`src/rtl/multicycle_cpu_if.sv`:
```
// Memory-side bus of the multicycle CPU: combinational instruction fetch
// plus a request/ready data port.
interface multicycle_cpu_if #(
    parameter int unsigned DATA_W = 32,
    parameter int unsigned PC_W   = 16
);
    logic [PC_W-1:0]   imem_addr;
    logic [31:0]       imem_rdata;
    logic              dmem_req;
    logic              dmem_we;
    logic [PC_W-1:0]   dmem_addr;
    logic [DATA_W-1:0] dmem_wdata;
    logic [DATA_W-1:0] dmem_rdata;
    logic              dmem_ready;

    modport master (
        output imem_addr, dmem_req, dmem_we, dmem_addr, dmem_wdata,
        input  imem_rdata, dmem_rdata, dmem_ready
    );

    modport slave (
        input  imem_addr, dmem_req, dmem_we, dmem_addr, dmem_wdata,
        output imem_rdata, dmem_rdata, dmem_ready
    );
endinterface

```
`src/rtl/multicycle_cpu.sv`:
```
// Non-pipelined MIPS-subset core: FETCH/DECODE/EXEC/MEM/WB/HALT, one
// instruction in flight, data accesses stall on dmem_ready.
module multicycle_cpu #(
    parameter int unsigned DATA_W   = 32,
    parameter int unsigned PC_W     = 16,
    parameter int unsigned NREGS    = 32,
    parameter int unsigned RESET_PC = 0
) (
    input  logic                 clk,
    input  logic                 rst,
    multicycle_cpu_if.master     mem,
    output logic [PC_W-1:0]      pc,
    output logic                 retire,
    output logic                 halted,
    output logic                 illegal
);
    localparam int unsigned RIDX_W = (NREGS > 1) ? $clog2(NREGS) : 1;

    localparam logic [2:0] S_FETCH  = 3'd0;
    localparam logic [2:0] S_DECODE = 3'd1;
    localparam logic [2:0] S_EXEC   = 3'd2;
    localparam logic [2:0] S_MEM    = 3'd3;
    localparam logic [2:0] S_WB     = 3'd4;
    localparam logic [2:0] S_HALT   = 3'd5;

    localparam logic [5:0] OP_R    = 6'd0;
    localparam logic [5:0] OP_ADDI = 6'd8;
    localparam logic [5:0] OP_LW   = 6'd35;
    localparam logic [5:0] OP_SW   = 6'd43;
    localparam logic [5:0] OP_BEQ  = 6'd4;
    localparam logic [5:0] OP_HALT = 6'd63;
    localparam logic [5:0] FN_ADD  = 6'd32;
    localparam logic [5:0] FN_SUB  = 6'd34;
    localparam logic [5:0] FN_AND  = 6'd36;
    localparam logic [5:0] FN_OR   = 6'd37;
    localparam logic [5:0] FN_SLT  = 6'd42;

    logic [2:0]        r_state, w_state_nxt;
    logic [31:0]       r_ir;
    logic [DATA_W-1:0] r_a, r_b, r_imm, r_res;
    logic [RIDX_W-1:0] r_dst;
    logic [PC_W-1:0]   r_pc, r_dmem_addr;
    logic [DATA_W-1:0] r_dmem_wdata;
    logic              r_dmem_req, r_dmem_we, r_retire, r_halted, r_illegal;
    logic [DATA_W-1:0] r_regs [NREGS];

    logic [5:0]        w_op, w_funct;
    logic [RIDX_W-1:0] w_rs, w_rt, w_rd;
    logic [DATA_W-1:0] w_alu;
    logic [PC_W-1:0]   w_pc_inc, w_pc_br;
    logic              w_is_r, w_is_addi, w_is_lw, w_is_sw, w_is_beq, w_is_halt, w_illegal;
    logic              w_unused;

    assign w_op     = r_ir[31:26];
    assign w_funct  = r_ir[5:0];
    assign w_rs     = r_ir[21 +: RIDX_W];
    assign w_rt     = r_ir[16 +: RIDX_W];
    assign w_rd     = r_ir[11 +: RIDX_W];
    assign w_pc_inc = r_pc + PC_W'(1);
    assign w_pc_br  = r_pc + PC_W'(1) + PC_W'($signed(r_ir[15:0]));
    assign w_unused = ^r_ir[10:6];

    // Instruction class and ALU result, valid while r_ir holds the instruction
    always_comb begin
        w_is_r    = 1'b0;
        w_is_addi = 1'b0;
        w_is_lw   = 1'b0;
        w_is_sw   = 1'b0;
        w_is_beq  = 1'b0;
        w_is_halt = 1'b0;
        w_alu     = '0;
        case (w_op)
            OP_R: begin
                w_is_r = 1'b1;
                case (w_funct)
                    FN_ADD:  w_alu = r_a + r_b;
                    FN_SUB:  w_alu = r_a - r_b;
                    FN_AND:  w_alu = r_a & r_b;
                    FN_OR:   w_alu = r_a | r_b;
                    FN_SLT:  w_alu = DATA_W'($signed(r_a) < $signed(r_b));
                    default: w_is_r = 1'b0;
                endcase
            end
            OP_ADDI: begin w_is_addi = 1'b1; w_alu = r_a + r_imm; end
            OP_LW:   begin w_is_lw   = 1'b1; w_alu = r_a + r_imm; end
            OP_SW:   begin w_is_sw   = 1'b1; w_alu = r_a + r_imm; end
            OP_BEQ:  w_is_beq  = 1'b1;
            OP_HALT: w_is_halt = 1'b1;
            default: ;
        endcase
        w_illegal = ~(w_is_r | w_is_addi | w_is_lw | w_is_sw | w_is_beq | w_is_halt);
    end

    always_ff @(posedge clk) begin
        if (rst) r_state <= S_FETCH;
        else     r_state <= w_state_nxt;
    end

    always_comb begin
        w_state_nxt = r_state;
        case (r_state)
            S_FETCH:  w_state_nxt = S_DECODE;
            S_DECODE: w_state_nxt = S_EXEC;
            S_EXEC: begin
                if (w_is_halt || w_illegal)  w_state_nxt = S_HALT;
                else if (w_is_beq)           w_state_nxt = S_FETCH;
                else if (w_is_lw || w_is_sw) w_state_nxt = S_MEM;
                else                         w_state_nxt = S_WB;
            end
            S_MEM:    if (mem.dmem_ready) w_state_nxt = r_dmem_we ? S_FETCH : S_WB;
            S_WB:     w_state_nxt = S_FETCH;
            S_HALT:   w_state_nxt = S_HALT;
            default:  w_state_nxt = S_FETCH;
        endcase
    end

    // Datapath, register file and registered outputs
    always_ff @(posedge clk) begin
        if (rst) begin
            r_ir         <= '0;
            r_a          <= '0;
            r_b          <= '0;
            r_imm        <= '0;
            r_res        <= '0;
            r_dst        <= '0;
            r_pc         <= PC_W'(RESET_PC);
            r_dmem_req   <= 1'b0;
            r_dmem_we    <= 1'b0;
            r_dmem_addr  <= '0;
            r_dmem_wdata <= '0;
            r_retire     <= 1'b0;
            r_halted     <= 1'b0;
            r_illegal    <= 1'b0;
            for (int i = 0; i < int'(NREGS); i++) r_regs[i] <= '0;
        end else begin
            r_retire <= 1'b0;
            case (r_state)
                S_FETCH: r_ir <= mem.imem_rdata;
                S_DECODE: begin
                    r_a   <= r_regs[w_rs];
                    r_b   <= r_regs[w_rt];
                    r_imm <= DATA_W'($signed(r_ir[15:0]));
                end
                S_EXEC: begin
                    r_res <= w_alu;
                    r_dst <= w_is_r ? w_rd : w_rt;
                    if (w_is_beq) begin
                        r_pc     <= (r_a == r_b) ? w_pc_br : w_pc_inc;
                        r_retire <= 1'b1;
                    end
                    if (w_is_lw || w_is_sw) begin
                        r_dmem_req   <= 1'b1;
                        r_dmem_we    <= w_is_sw;
                        r_dmem_addr  <= PC_W'(w_alu);
                        r_dmem_wdata <= r_b;
                    end
                    if (w_is_halt || w_illegal) r_halted  <= 1'b1;
                    if (w_illegal)              r_illegal <= 1'b1;
                end
                S_MEM: begin
                    if (mem.dmem_ready) begin
                        r_dmem_req <= 1'b0;
                        if (r_dmem_we) begin
                            r_retire <= 1'b1;
                            r_pc     <= w_pc_inc;
                        end else begin
                            r_res <= mem.dmem_rdata;
                        end
                    end
                end
                S_WB: begin
                    if (r_dst != '0) r_regs[r_dst] <= r_res;
                    r_retire <= 1'b1;
                    r_pc     <= w_pc_inc;
                end
                default: ;
            endcase
        end
    end

    assign mem.imem_addr  = r_pc;
    assign mem.dmem_req   = r_dmem_req;
    assign mem.dmem_we    = r_dmem_we;
    assign mem.dmem_addr  = r_dmem_addr;
    assign mem.dmem_wdata = r_dmem_wdata;
    assign pc             = r_pc;
    assign retire         = r_retire;
    assign halted         = r_halted;
    assign illegal        = r_illegal;
endmodule

```
`src/flat_wrapper.sv`:
```
// flat-port wrapper written by rule: the top's interface ports become plain ports
module multicycle_cpu_flat 
#(
    parameter int unsigned DATA_W   = 32,
    parameter int unsigned PC_W     = 16,
    parameter int unsigned NREGS    = 32,
    parameter int unsigned RESET_PC = 0
)
  (clk, rst, pc, retire, halted, illegal, mem_imem_addr, mem_dmem_req, mem_dmem_we, mem_dmem_addr, mem_dmem_wdata, mem_imem_rdata, mem_dmem_rdata, mem_dmem_ready);
  multicycle_cpu_if #(.DATA_W(DATA_W), .PC_W(PC_W)) mem_i ();
  input  logic clk;
  input  logic rst;
  output logic [PC_W-1:0] pc;
  output logic retire;
  output logic halted;
  output logic illegal;
  output wire logic [$bits(mem_i.imem_addr)-1:0] mem_imem_addr;
  output wire logic [$bits(mem_i.dmem_req)-1:0] mem_dmem_req;
  output wire logic [$bits(mem_i.dmem_we)-1:0] mem_dmem_we;
  output wire logic [$bits(mem_i.dmem_addr)-1:0] mem_dmem_addr;
  output wire logic [$bits(mem_i.dmem_wdata)-1:0] mem_dmem_wdata;
  input wire logic [$bits(mem_i.imem_rdata)-1:0] mem_imem_rdata;
  input wire logic [$bits(mem_i.dmem_rdata)-1:0] mem_dmem_rdata;
  input wire logic [$bits(mem_i.dmem_ready)-1:0] mem_dmem_ready;
  assign mem_imem_addr = mem_i.imem_addr;
  assign mem_dmem_req = mem_i.dmem_req;
  assign mem_dmem_we = mem_i.dmem_we;
  assign mem_dmem_addr = mem_i.dmem_addr;
  assign mem_dmem_wdata = mem_i.dmem_wdata;
  assign mem_i.imem_rdata = mem_imem_rdata;
  assign mem_i.dmem_rdata = mem_dmem_rdata;
  assign mem_i.dmem_ready = mem_dmem_ready;
  multicycle_cpu #(.DATA_W(DATA_W), .PC_W(PC_W), .NREGS(NREGS), .RESET_PC(RESET_PC)) u_core (.clk(clk), .rst(rst), .mem(mem_i), .pc(pc), .retire(retire), .halted(halted), .illegal(illegal));
endmodule
```
`config.mk`:
```
export PLATFORM = ihp-sg13g2
export DESIGN_NAME = multicycle_cpu_flat
export DESIGN_NICKNAME = d
export VERILOG_FILES = /design/src/rtl/multicycle_cpu_if.sv /design/src/rtl/multicycle_cpu.sv /design/src/flat_wrapper.sv
export SDC_FILE = /design/constraint.sdc
export NUM_CORES = 2
export LEC_CHECK = 0
export BUFFER_PORTS_ARGS = -buffer_cell sg13g2_buf_2
export CELL_PAD_IN_SITES_DETAIL_PLACEMENT = 1
export CELL_PAD_IN_SITES_GLOBAL_PLACEMENT = 1
export CORE_ASPECT_RATIO = 1.5
export CORE_MARGIN = 35
export CORE_UTILIZATION = 44
export CTS_BUF_LIST = sg13g2_buf_2 sg13g2_buf_4 sg13g2_buf_8
export CTS_CLUSTER_DIAMETER = 120
export CTS_CLUSTER_SIZE = 8
export DETAILED_ROUTE_END_ITERATION = 7
export GPL_ROUTABILITY_DRIVEN = 0
export HOLD_SLACK_MARGIN = 0.12
export PLACE_DENSITY_LB_ADDON = 0.1
export RECOVER_POWER = 25
export SETUP_SLACK_MARGIN = 0.5
export SYNTH_ARGS = -nofsm -noshare
export SYNTH_HDL_FRONTEND = slang
export SYNTH_SLANG_ARGS = --single-unit
```
`constraint.sdc`:
```
create_clock -name clk -period 3.3 [get_ports clk]
set_input_delay 0.495 -clock clk [delete_from_list [all_inputs] [get_ports clk]]
set_output_delay 0.495 -clock clk [all_outputs]
set_load 0.005 [all_outputs]
```
`ihp-sg13g2_excerpts/config.mk`:
```
# Some lines of ihp-sg13g2/config.mk
# A value set with ?= is a default, which the design's own settings replace.
export DONT_USE_CELLS += \
sg13g2_lgcp_1 \
sg13g2_sighold \
sg13g2_slgcp_1 \
sg13g2_dfrbp_2
export MIN_ROUTING_LAYER    ?= Metal2
export MAX_ROUTING_LAYER    ?= Metal5
```
`ihp-sg13g2_excerpts/tech.lef`:
```
# Some lines of ihp-sg13g2/lef/sg13g2_tech.lef
LAYER Metal2
  TYPE ROUTING ;
  DIRECTION VERTICAL ;
  PITCH 0.48 ;
  WIDTH 0.20 ;
END Metal2
LAYER Metal3
  TYPE ROUTING ;
  DIRECTION HORIZONTAL ;
  PITCH 0.42 ;
  WIDTH 0.20 ;
END Metal3
LAYER Metal4
  TYPE ROUTING ;
  DIRECTION VERTICAL ;
  PITCH 0.48 ;
  WIDTH 0.20 ;
END Metal4
LAYER Metal5
  TYPE ROUTING ;
  DIRECTION HORIZONTAL ;
  PITCH 0.42 ;
  WIDTH 0.20 ;
END Metal5
# Some lines of ihp-sg13g2/lef/sg13g2_stdcell.lef
SITE CoreSite
  CLASS CORE ;
  SIZE 0.48 BY 3.78 ;
END CoreSite
```
`ihp-sg13g2_excerpts/setRC.tcl`:
```
# Some lines of ihp-sg13g2/setRC.tcl
# kohm/um and pF/um, for estimates until the routed wires are extracted.
set_layer_rc -layer Metal2 -resistance 2.53519E-03 -capacitance 1.69121E-04
set_layer_rc -layer Metal3 -resistance 1.54329E-03 -capacitance 1.82832E-04
set_layer_rc -layer Metal4 -resistance 6.31424E-04 -capacitance 1.66454E-04
set_layer_rc -layer Metal5 -resistance 6.84051E-04 -capacitance 8.57431E-05
set_wire_rc -signal -resistance 2.07259E-03 -capacitance 1.73072E-04
set_wire_rc -clock -resistance 2.48603E-03 -capacitance 1.44812E-04
```
`ihp-sg13g2_excerpts/cells.lib`:
```
/* Excerpt of the cell library that the flow read, with its values unchanged. It holds, for a
   selection of cell families, the type with the most total area after synthesis. It also covers
   part of the worst setup path after layout. Some of that path's arcs have their delay table, with
   only the index points near the path's slews and loads. Of an arc's conditions, only those that
   set its delay on the path are kept. Everything else is left out. */
/* ihp-sg13g2/lib/sg13g2_stdcell_typ_1p20V_25C.lib */
library (sg13g2_stdcell_typ_1p20V_25C) {
  delay_model : table_lookup;
  capacitive_load_unit (1,pf);
  leakage_power_unit : "1pW";
  time_unit : "1ns";
  voltage_unit : "1V";
  nom_temperature : 25;
  nom_voltage : 1.2;
  operating_conditions (sg13g2_stdcell_typ_1p20V_25C) {
    process : 1;
    temperature : 25;
    voltage : 1.2;
  }
  lu_table_template (TIMING_DELAY_7x7ds1) {
    variable_1 : input_net_transition;
    variable_2 : total_output_net_capacitance;
  }
  cell (sg13g2_a22oi_1) {
    area : 10.8486;
    pin (Y) {
      direction : "output";
      function : "!((A1*A2)+(B1*B2))";
      timing () {
        related_pin : "B1";
        timing_sense : negative_unate;
        timing_type : combinational;
        when : "(A1 * !A2)";
        cell_rise (TIMING_DELAY_7x7ds1) {
          index_1 ("0.0186, 0.0966");
          index_2 ("0.001, 0.0234, 0.039");
          values ( \
            "0.0570122, 0.189285, 0.279486", \
            "0.0875936, 0.225227, 0.315707" \
          );
        }
      }
    }
    pin (A1) {
      direction : "input";
      capacitance : 0.00310361;
    }
    pin (A2) {
      direction : "input";
      capacitance : 0.00309569;
    }
    pin (B1) {
      direction : "input";
      capacitance : 0.00303787;
    }
    pin (B2) {
      direction : "input";
      capacitance : 0.00301539;
    }
  }
  cell (sg13g2_buf_2) {
    area : 9.072;
    pin (X) {
      direction : "output";
      function : "A";
      timing () {
        related_pin : "A";
        timing_sense : positive_unate;
        timing_type : combinational;
        cell_rise (TIMING_DELAY_7x7ds1) {
          index_1 ("0.0186, 0.0966, 0.174, 0.3294, 0.6408, 1.263, 2.5074");
          index_2 ("0.001, 0.0468, 0.078");
          values ( \
            "0.0560683, 0.126202, 0.169967", \
            "0.0935084, 0.164723, 0.20844", \
            "0.117733, 0.190429, 0.234213", \
            "0.152792, 0.229717, 0.272788", \
            "0.200937, 0.287749, 0.330368", \
            "0.26609, 0.368462, 0.411913", \
            "0.354724, 0.48041, 0.528316" \
          );
        }
      }
    }
    pin (A) {
      direction : "input";
      capacitance : 0.00261926;
    }
  }
  cell (sg13g2_dfrbpq_1) {
    area : 48.9888;
    cell_leakage_power : 510.516;
    pin (Q) {
      direction : "output";
      function : "IQ";
      timing () {
        related_pin : "CLK";
        timing_sense : non_unate;
        timing_type : rising_edge;
        cell_rise (TIMING_DELAY_7x7ds1) {
          index_1 ("0.0186, 0.0966, 0.174");
          index_2 ("0.001, 0.0234");
          values ( \
            "0.156312, 0.221556", \
            "0.193883, 0.259702", \
            "0.219552, 0.28525" \
          );
        }
      }
    }
    pin (CLK) {
      direction : "input";
      capacitance : 0.00276968;
    }
    pin (D) {
      direction : "input";
      capacitance : 0.00141962;
    }
    pin (RESET_B) {
      direction : "input";
      capacitance : 0.00508666;
    }
    ff (IQ,IQN) {
      clear : "RESET_B'";
      clocked_on : "CLK";
      next_state : "D";
    }
  }
  cell (sg13g2_inv_1) {
    area : 5.4432;
    pin (Y) {
      direction : "output";
      function : "!(A)";
      timing () {
        related_pin : "A";
        timing_sense : negative_unate;
        timing_type : combinational;
        cell_fall (TIMING_DELAY_7x7ds1) {
          index_1 ("0.0966, 0.174");
          index_2 ("0.001, 0.0234");
          values ( \
            "0.0396842, 0.11785", \
            "0.0504068, 0.151895" \
          );
        }
      }
    }
    pin (A) {
      direction : "input";
      capacitance : 0.00286745;
    }
  }
  cell (sg13g2_mux2_1) {
    area : 18.144;
    pin (X) {
      direction : "output";
      function : "(!S*A0)+(S*A1)";
      timing () {
        related_pin : "A0";
        timing_sense : positive_unate;
        timing_type : combinational;
        cell_fall (TIMING_DELAY_7x7ds1) {
          index_1 ("0.0186, 0.0966");
          index_2 ("0.0234, 0.039, 0.0648");
          values ( \
            "0.171616, 0.209093, 0.267538", \
            "0.204304, 0.241968, 0.300432" \
          );
        }
      }
      timing () {
        related_pin : "S";
        timing_sense : negative_unate;
        timing_type : combinational;
        when : "(A0 * !A1)";
        cell_fall (TIMING_DELAY_7x7ds1) {
          index_1 ("0.174, 0.3294, 0.6408");
          index_2 ("0.001, 0.0234, 0.039");
          values ( \
            "0.193266, 0.259153, 0.295551", \
            "0.223782, 0.289763, 0.326061", \
            "0.268417, 0.334422, 0.370815" \
          );
        }
      }
    }
    pin (A0) {
      direction : "input";
      capacitance : 0.00278055;
    }
    pin (A1) {
      direction : "input";
      capacitance : 0.00288461;
    }
    pin (S) {
      direction : "input";
      capacitance : 0.00505031;
    }
  }
  cell (sg13g2_mux4_1) {
    area : 38.1024;
    cell_leakage_power : 464.975;
    pin (X) {
      direction : "output";
      function : "(A0*(!S0*!S1))+(A1*(S0*!S1))+(A2*(!S0*S1))+(A3*(S0*S1))";
    }
    pin (A0) {
      direction : "input";
      capacitance : 0.0027824;
    }
    pin (A1) {
      direction : "input";
      capacitance : 0.00275974;
    }
    pin (A2) {
      direction : "input";
      capacitance : 0.00278105;
    }
    pin (A3) {
      direction : "input";
      capacitance : 0.00284281;
    }
    pin (S0) {
      direction : "input";
      capacitance : 0.00824878;
    }
    pin (S1) {
      direction : "input";
      capacitance : 0.00501805;
    }
  }
  cell (sg13g2_nand2_1) {
    area : 7.2576;
    cell_leakage_power : 81.2456;
    pin (Y) {
      direction : "output";
      function : "!(A*B)";
      timing () {
        related_pin : "B";
        timing_sense : negative_unate;
        timing_type : combinational;
        cell_rise (TIMING_DELAY_7x7ds1) {
          index_1 ("0.0186, 0.0966, 0.174");
          index_2 ("0.001, 0.0234");
          values ( \
            "0.0264791, 0.090237", \
            "0.0522366, 0.133473", \
            "0.0659379, 0.1681" \
          );
        }
      }
    }
    pin (A) {
      direction : "input";
      capacitance : 0.00288593;
    }
    pin (B) {
      direction : "input";
      capacitance : 0.00297812;
    }
  }
  cell (sg13g2_o21ai_1) {
    area : 9.072;
    cell_leakage_power : 126.64;
    pin (Y) {
      direction : "output";
      function : "!((A1+A2)*B1)";
    }
    pin (A1) {
      direction : "input";
      capacitance : 0.00337155;
    }
    pin (A2) {
      direction : "input";
      capacitance : 0.0033406;
    }
    pin (B1) {
      direction : "input";
      capacitance : 0.00320963;
    }
  }
}
```
* Cells and area after synthesis, for the excerpt's cell types
** Instances and area
- dfrbpq_1 :: count 1213, area of all instances 59423.4 µm²
- mux4_1 :: count 554, area of all instances 21108.7 µm²
- nand2_1 :: count 2419, area of all instances 17556.1 µm²
- o21ai_1 :: count 1206, area of all instances 10940.8 µm²
- mux2_1 :: count 152, area of all instances 2757.9 µm²
- a22oi_1 :: count 92, area of all instances 998.1 µm²
- inv_1 :: count 126, area of all instances 685.8 µm²
- buf_2 :: count 39, area of all instances 353.8 µm²
- types not in the excerpt (34) :: count 2227, area of all instances 20257.8 µm²
- total :: count 8028, area of all instances 134082.5 µm²

* Cell delays on the worst setup path of the routed design
Loads are pin plus wire capacitance. Wire resistance can move a delay away from a plain table lookup.
** Launch
- Kind :: register to register
- Clock arrival at the launching flip-flop :: 0.5078 ns
** Arcs
- dfrbpq_1 :: pins CLK->Q, edge in and out rise->rise, input wire delay 0.0000 ns, slew at the input 0.0327 ns, load 0.0156 pF, cell delay 0.2056 ns
- buf_1 :: pins A->X, edge in and out rise->rise, input wire delay 0.0003 ns, slew at the input 0.0716 ns, load 0.1836 pF, cell delay 0.5777 ns
- buf_2 :: pins A->X, edge in and out rise->rise, input wire delay 0.0121 ns, slew at the input 0.7459 ns, load 0.0517 pF, cell delay 0.3077 ns
- buf_2 :: pins A->X, edge in and out rise->rise, input wire delay 0.0012 ns, slew at the input 0.1216 ns, load 0.0705 pF, cell delay 0.2051 ns
- buf_1 :: pins A->X, edge in and out rise->rise, input wire delay 0.0003 ns, slew at the input 0.1500 ns, load 0.0696 pF, cell delay 0.2920 ns
- buf_1 :: pins A->X, edge in and out rise->rise, input wire delay 0.0017 ns, slew at the input 0.2871 ns, load 0.0459 pF, cell delay 0.2561 ns
- mux2_1 :: pins S->X, edge in and out rise->fall, input wire delay 0.0003 ns, slew at the input 0.1924 ns, load 0.0039 pF, cell delay 0.2054 ns
- a22oi_1 :: pins B1->Y, edge in and out fall->rise, input wire delay 0.0000 ns, slew at the input 0.0377 ns, load 0.0045 pF, cell delay 0.0853 ns
- inv_1 :: pins A->Y, edge in and out rise->fall, input wire delay 0.0000 ns, slew at the input 0.1017 ns, load 0.0072 pF, cell delay 0.0626 ns
- mux4_1 :: pins A0->X, edge in and out fall->fall, input wire delay 0.0001 ns, slew at the input 0.0426 ns, load 0.0070 pF, cell delay 0.1912 ns
- mux2_1 :: pins A0->X, edge in and out fall->fall, input wire delay 0.0001 ns, slew at the input 0.0538 ns, load 0.0357 pF, cell delay 0.2153 ns
- nand2_1 :: pins B->Y, edge in and out fall->rise, input wire delay 0.0015 ns, slew at the input 0.1265 ns, load 0.0059 pF, cell delay 0.0770 ns
- a21oi_1 :: pins A2->Y, edge in and out rise->fall, input wire delay 0.0001 ns, slew at the input 0.0557 ns, load 0.0030 pF, cell delay 0.0664 ns
** End of the path
- Arrival time :: 3.2727 ns
- Required time :: 3.6975 ns
- Path slack :: 0.4248 ns

==> qor.csv <==
metric,value,unit
outcome,"complete, but fails checks",
violations,fanout limit,
via_count,63880,
tightest_slew,886.4,ps
clock_sinks,1213,
yosys_warnings,1,
ys.flop_type,dfrbpq_1,
cts.clk_slew.worst_paths,40,ps
cp.arrival,3270,ps
power_switching,7515,uW
syn_area,134100,um2
powerDensity,234.8,nW/um2
cts.htree.levels,5,
wire_per_inst,38.26,um
die_w,520.7,um
p_sw_share,21.08,%
syn_avg_cell_area,16.70,um2
synth_top_area_cell,dfrbpq_1,
drv_fanout,3,
grt_antenna_before_repair,7,
core,302900,um2
cpMostUsedCell,buf_1,
yosysSeqAreaShare,44.32,%
grt_max_degree,17,
synth_compound_area_share,12.19,%
gr-total-overflow,0,
drv_slew,0,
rsz0062_at_grt,true,
grt_usage,12.13,%
seqPwrFrac,57.2,%
final.setup.tns,0,ps
ir_drop,14230,uV
grt_pass1_wl,539800,um
p_int,28130,uW
cp-end-kind,flip-flop,
cts_tree,done,
num_tap_cells,0,
relSlewSlack,64.65,%
die_y,746.1,um
synth_cells,8028,
nets,9964,
crit_type,flip-flop to flip-flop,
yosysMostFrequentCell,nand2_1,
maxCapViolCount,0,
synthTopCellsByCount,"nand2_1, dfrbpq_1, o21ai_1, buf_1, mux4_1",
synthTopCellsByArea,"dfrbpq_1, mux4_1, nand2_1",
synth_comb_area_leader,multiplexers,
drive_gt1_share,5.341,%
dieArea,388500,um2
finalWirelength,379000,um
initial_core_util,44.26,%
period_minus_slack,2875,ps
synth.mux.area_fraction,17.80,%
crit_path_top_delay_cell,buf_1,
cp_max_fo,8,
fin_util,50.12,%
period_share,87.13,%
worstPathCellList,"buf_1, buf_2, buf_2, buf_1, buf_1, mux2_1, a22oi_1, inv_1, mux4_1, mux2_1, nand2_1, a21oi_1",
yosysTopAreaCellShare,44.32,%
port_buffers,151,
area_growth_syn_to_layout,13.24,%
viasPerCell,6.448,
yosys.area_share.simple,17.66,%
pin_count,152,
drtIter0Drc,4137,
power_frac_clock,24.7,%
p_leak,9.167,uW
cpPeakStageDelay,580,ps
dp_hpwl,300400,um
max_freq,347.8,MHz
clock_path_buffers,4,
yosysUniqueCellTypes,42,
postRouteAntennaNets,0,
cts_root_buf,buf_8,
setup_viol,0,
synth-seq-cells,1213,
drc,0,
fillers,20440,
startpoint_type,flip-flop,
clock_latency,520,ps
firstDrtPassIters,5,
hold_viol,0,
worstPathRequired,3700,ps
grt_pass1_vias,64160,
row_count,178,
clock_skew,22.74,ps
numCtsBuffers,201,
hold_path_class,input pin to flip-flop,
synth_xor_area_share,1.516,%
fin_hold_ws,246.9,ps
combPwrFrac,18.1,%
[logic make-up after synthesis]
| logic type | after synthesis |
|---|---|
| AND/OR/NAND/NOR | 3115 |
| multiplexers | 706 |
| flip-flops | 1213 |
| XOR/XNOR | 140 |
| other | 1 |
| AO/OA/AOI/OAI | 1715 |
| buffers and inverters | 1138 |
[registers in the layout (all words and copies together), names as in the netlist, 3 cells and up]
| register | flops |
|---|---|
| u_core.r_res | 32 |
| u_core.mem.imem_addr | 16 |
| u_core.mem.dmem_addr | 16 |
| u_core.r_state | 3 |
| u_core.r_dst | 5 |
| u_core.r_imm | 16 |
| u_core.mem.dmem_wdata | 32 |
| u_core.r_a | 32 |
| u_core.r_regs | 992 |
| u_core.r_ir | 32 |
| u_core.r_b | 32 |
[critical path, delay by kind of cell, from the launching register on]
family	cells	cell delay (ps)
buf+inv	6	1710
simple gates	1	80
flops	1	210
compound gates	2	160
mux	3	620
[routing by layer]
layer | GRT usage (%) | wire length, um | vias to the layer above
Metal1 | - | - | 31680
Metal2 | 30.99 | 203600 | 30320
Metal4 | 0.4791 | 18060 | 36
Metal5 | 0 | 248 | -
Metal3 | 18.24 | 157000 | 1841
[stage by stage]
| step | std cells | total power, uW | worst slack [ps] | area [um2] |
|---|---|---|---|---|
| global route | 9904 | 36600 | 265.6 | 151800 |
| global placement | 9550 | 26810 | 76.82 | 145900 |
| CTS | 9810 | 35520 | 489.7 | 151600 |
| floorplan | 9240 | 25330 | 747.7 | 142900 |
| detailed placement | 9550 | 26860 | 115.0 | 145900 |
| finish | 9906 | 35650 | 424.9 | 151800 |
[area by class of cell]
| type | instances | area (um2) | area share, % |
|---|---|---|---|
| diodes | 2 | 10.89 | 0.007170 |
| clock buffers | 210 | 4953 | 3.262 |
| inverters | 130 | 722.1 | 0.4756 |
| multi-input cells | 5676 | 65960 | 43.44 |
| flip-flops and latches | 1213 | 59450 | 39.15 |
| tie cells | 1213 | 8803 | 5.798 |
| repair buffers | 1462 | 11940 | 7.863 |
[placed cells by master (no fill, tap or decap), types with 5 or more instances in the layout]
| cell type | netlist | routed |
|---|---|---|
| a21o_1 | 35 | 35 |
| a21oi_1 | 291 | 289 |
| a21oi_2 | 5 | 7 |
| a221oi_1 | 83 | 83 |
| a22oi_1 | 92 | 92 |
| and2_1 | 31 | 31 |
| buf_1 | 923 | 1161 |
| buf_2 | 39 | 216 |
| buf_4 | 26 | 25 |
| buf_8 | 15 | 235 |
| dfrbpq_1 | 1213 | 1199 |
| dfrbpq_2 | 0 | 14 |
| dlygate4sd3_1 | 0 | 34 |
| inv_1 | 126 | 124 |
| inv_2 | 3 | 5 |
| mux2_1 | 152 | 152 |
| mux4_1 | 554 | 554 |
| nand2_1 | 2419 | 2416 |
| nand2b_1 | 39 | 38 |
| nand3_1 | 62 | 62 |
| nand3b_1 | 7 | 7 |
| nand4_1 | 28 | 28 |
| nor2_1 | 272 | 270 |
| nor2b_1 | 65 | 64 |
| nor3_1 | 116 | 116 |
| nor4_1 | 19 | 19 |
| o21ai_1 | 1206 | 1206 |
| or2_1 | 20 | 20 |
| or3_1 | 9 | 9 |
| or4_1 | 5 | 5 |
| tiehi | 1 | 1213 |
| xnor2_1 | 92 | 92 |
| xor2_1 | 48 | 48 |
[power by group through the flow]
stage          Sequential, uW  Clock [uW]  Combinational (uW)
2_1_floorplan           20400           0                4970
3_3_place_gp            20600           0                6200
3_5_place_dp            20600           0                6240
4_1_cts                 20400        8820                6300
5_1_grt                 20400        9390                6810
6_report                20400        8820                6440
[repair_timing]
item | 4_1_cts | 5_1_grt
gates resized for setup | 7 | 47
endpoints found under the hold margin | 32 | 2
pin swaps | 13 | 67
hold buffers | 32 | 2
setup buffers | 18 | 92
setup endpoints to repair | 22 | 31
[final timing paths]
check / end / slack (ps) / from / depth (start not counted)
setup / recovery: u_core.r_b[19] / 420 / u_core.r_ir[18] / 12
hold / removal: u_core.r_res[14] / 250 / mem_dmem_rdata[14] / 3
setup reg to reg: u_core.r_b[19] / 420 / u_core.r_ir[18] / 12
hold reg to reg: u_core.illegal / 290 / u_core.illegal / 2
No activity file was read; power rests on OpenSTA's default activity.
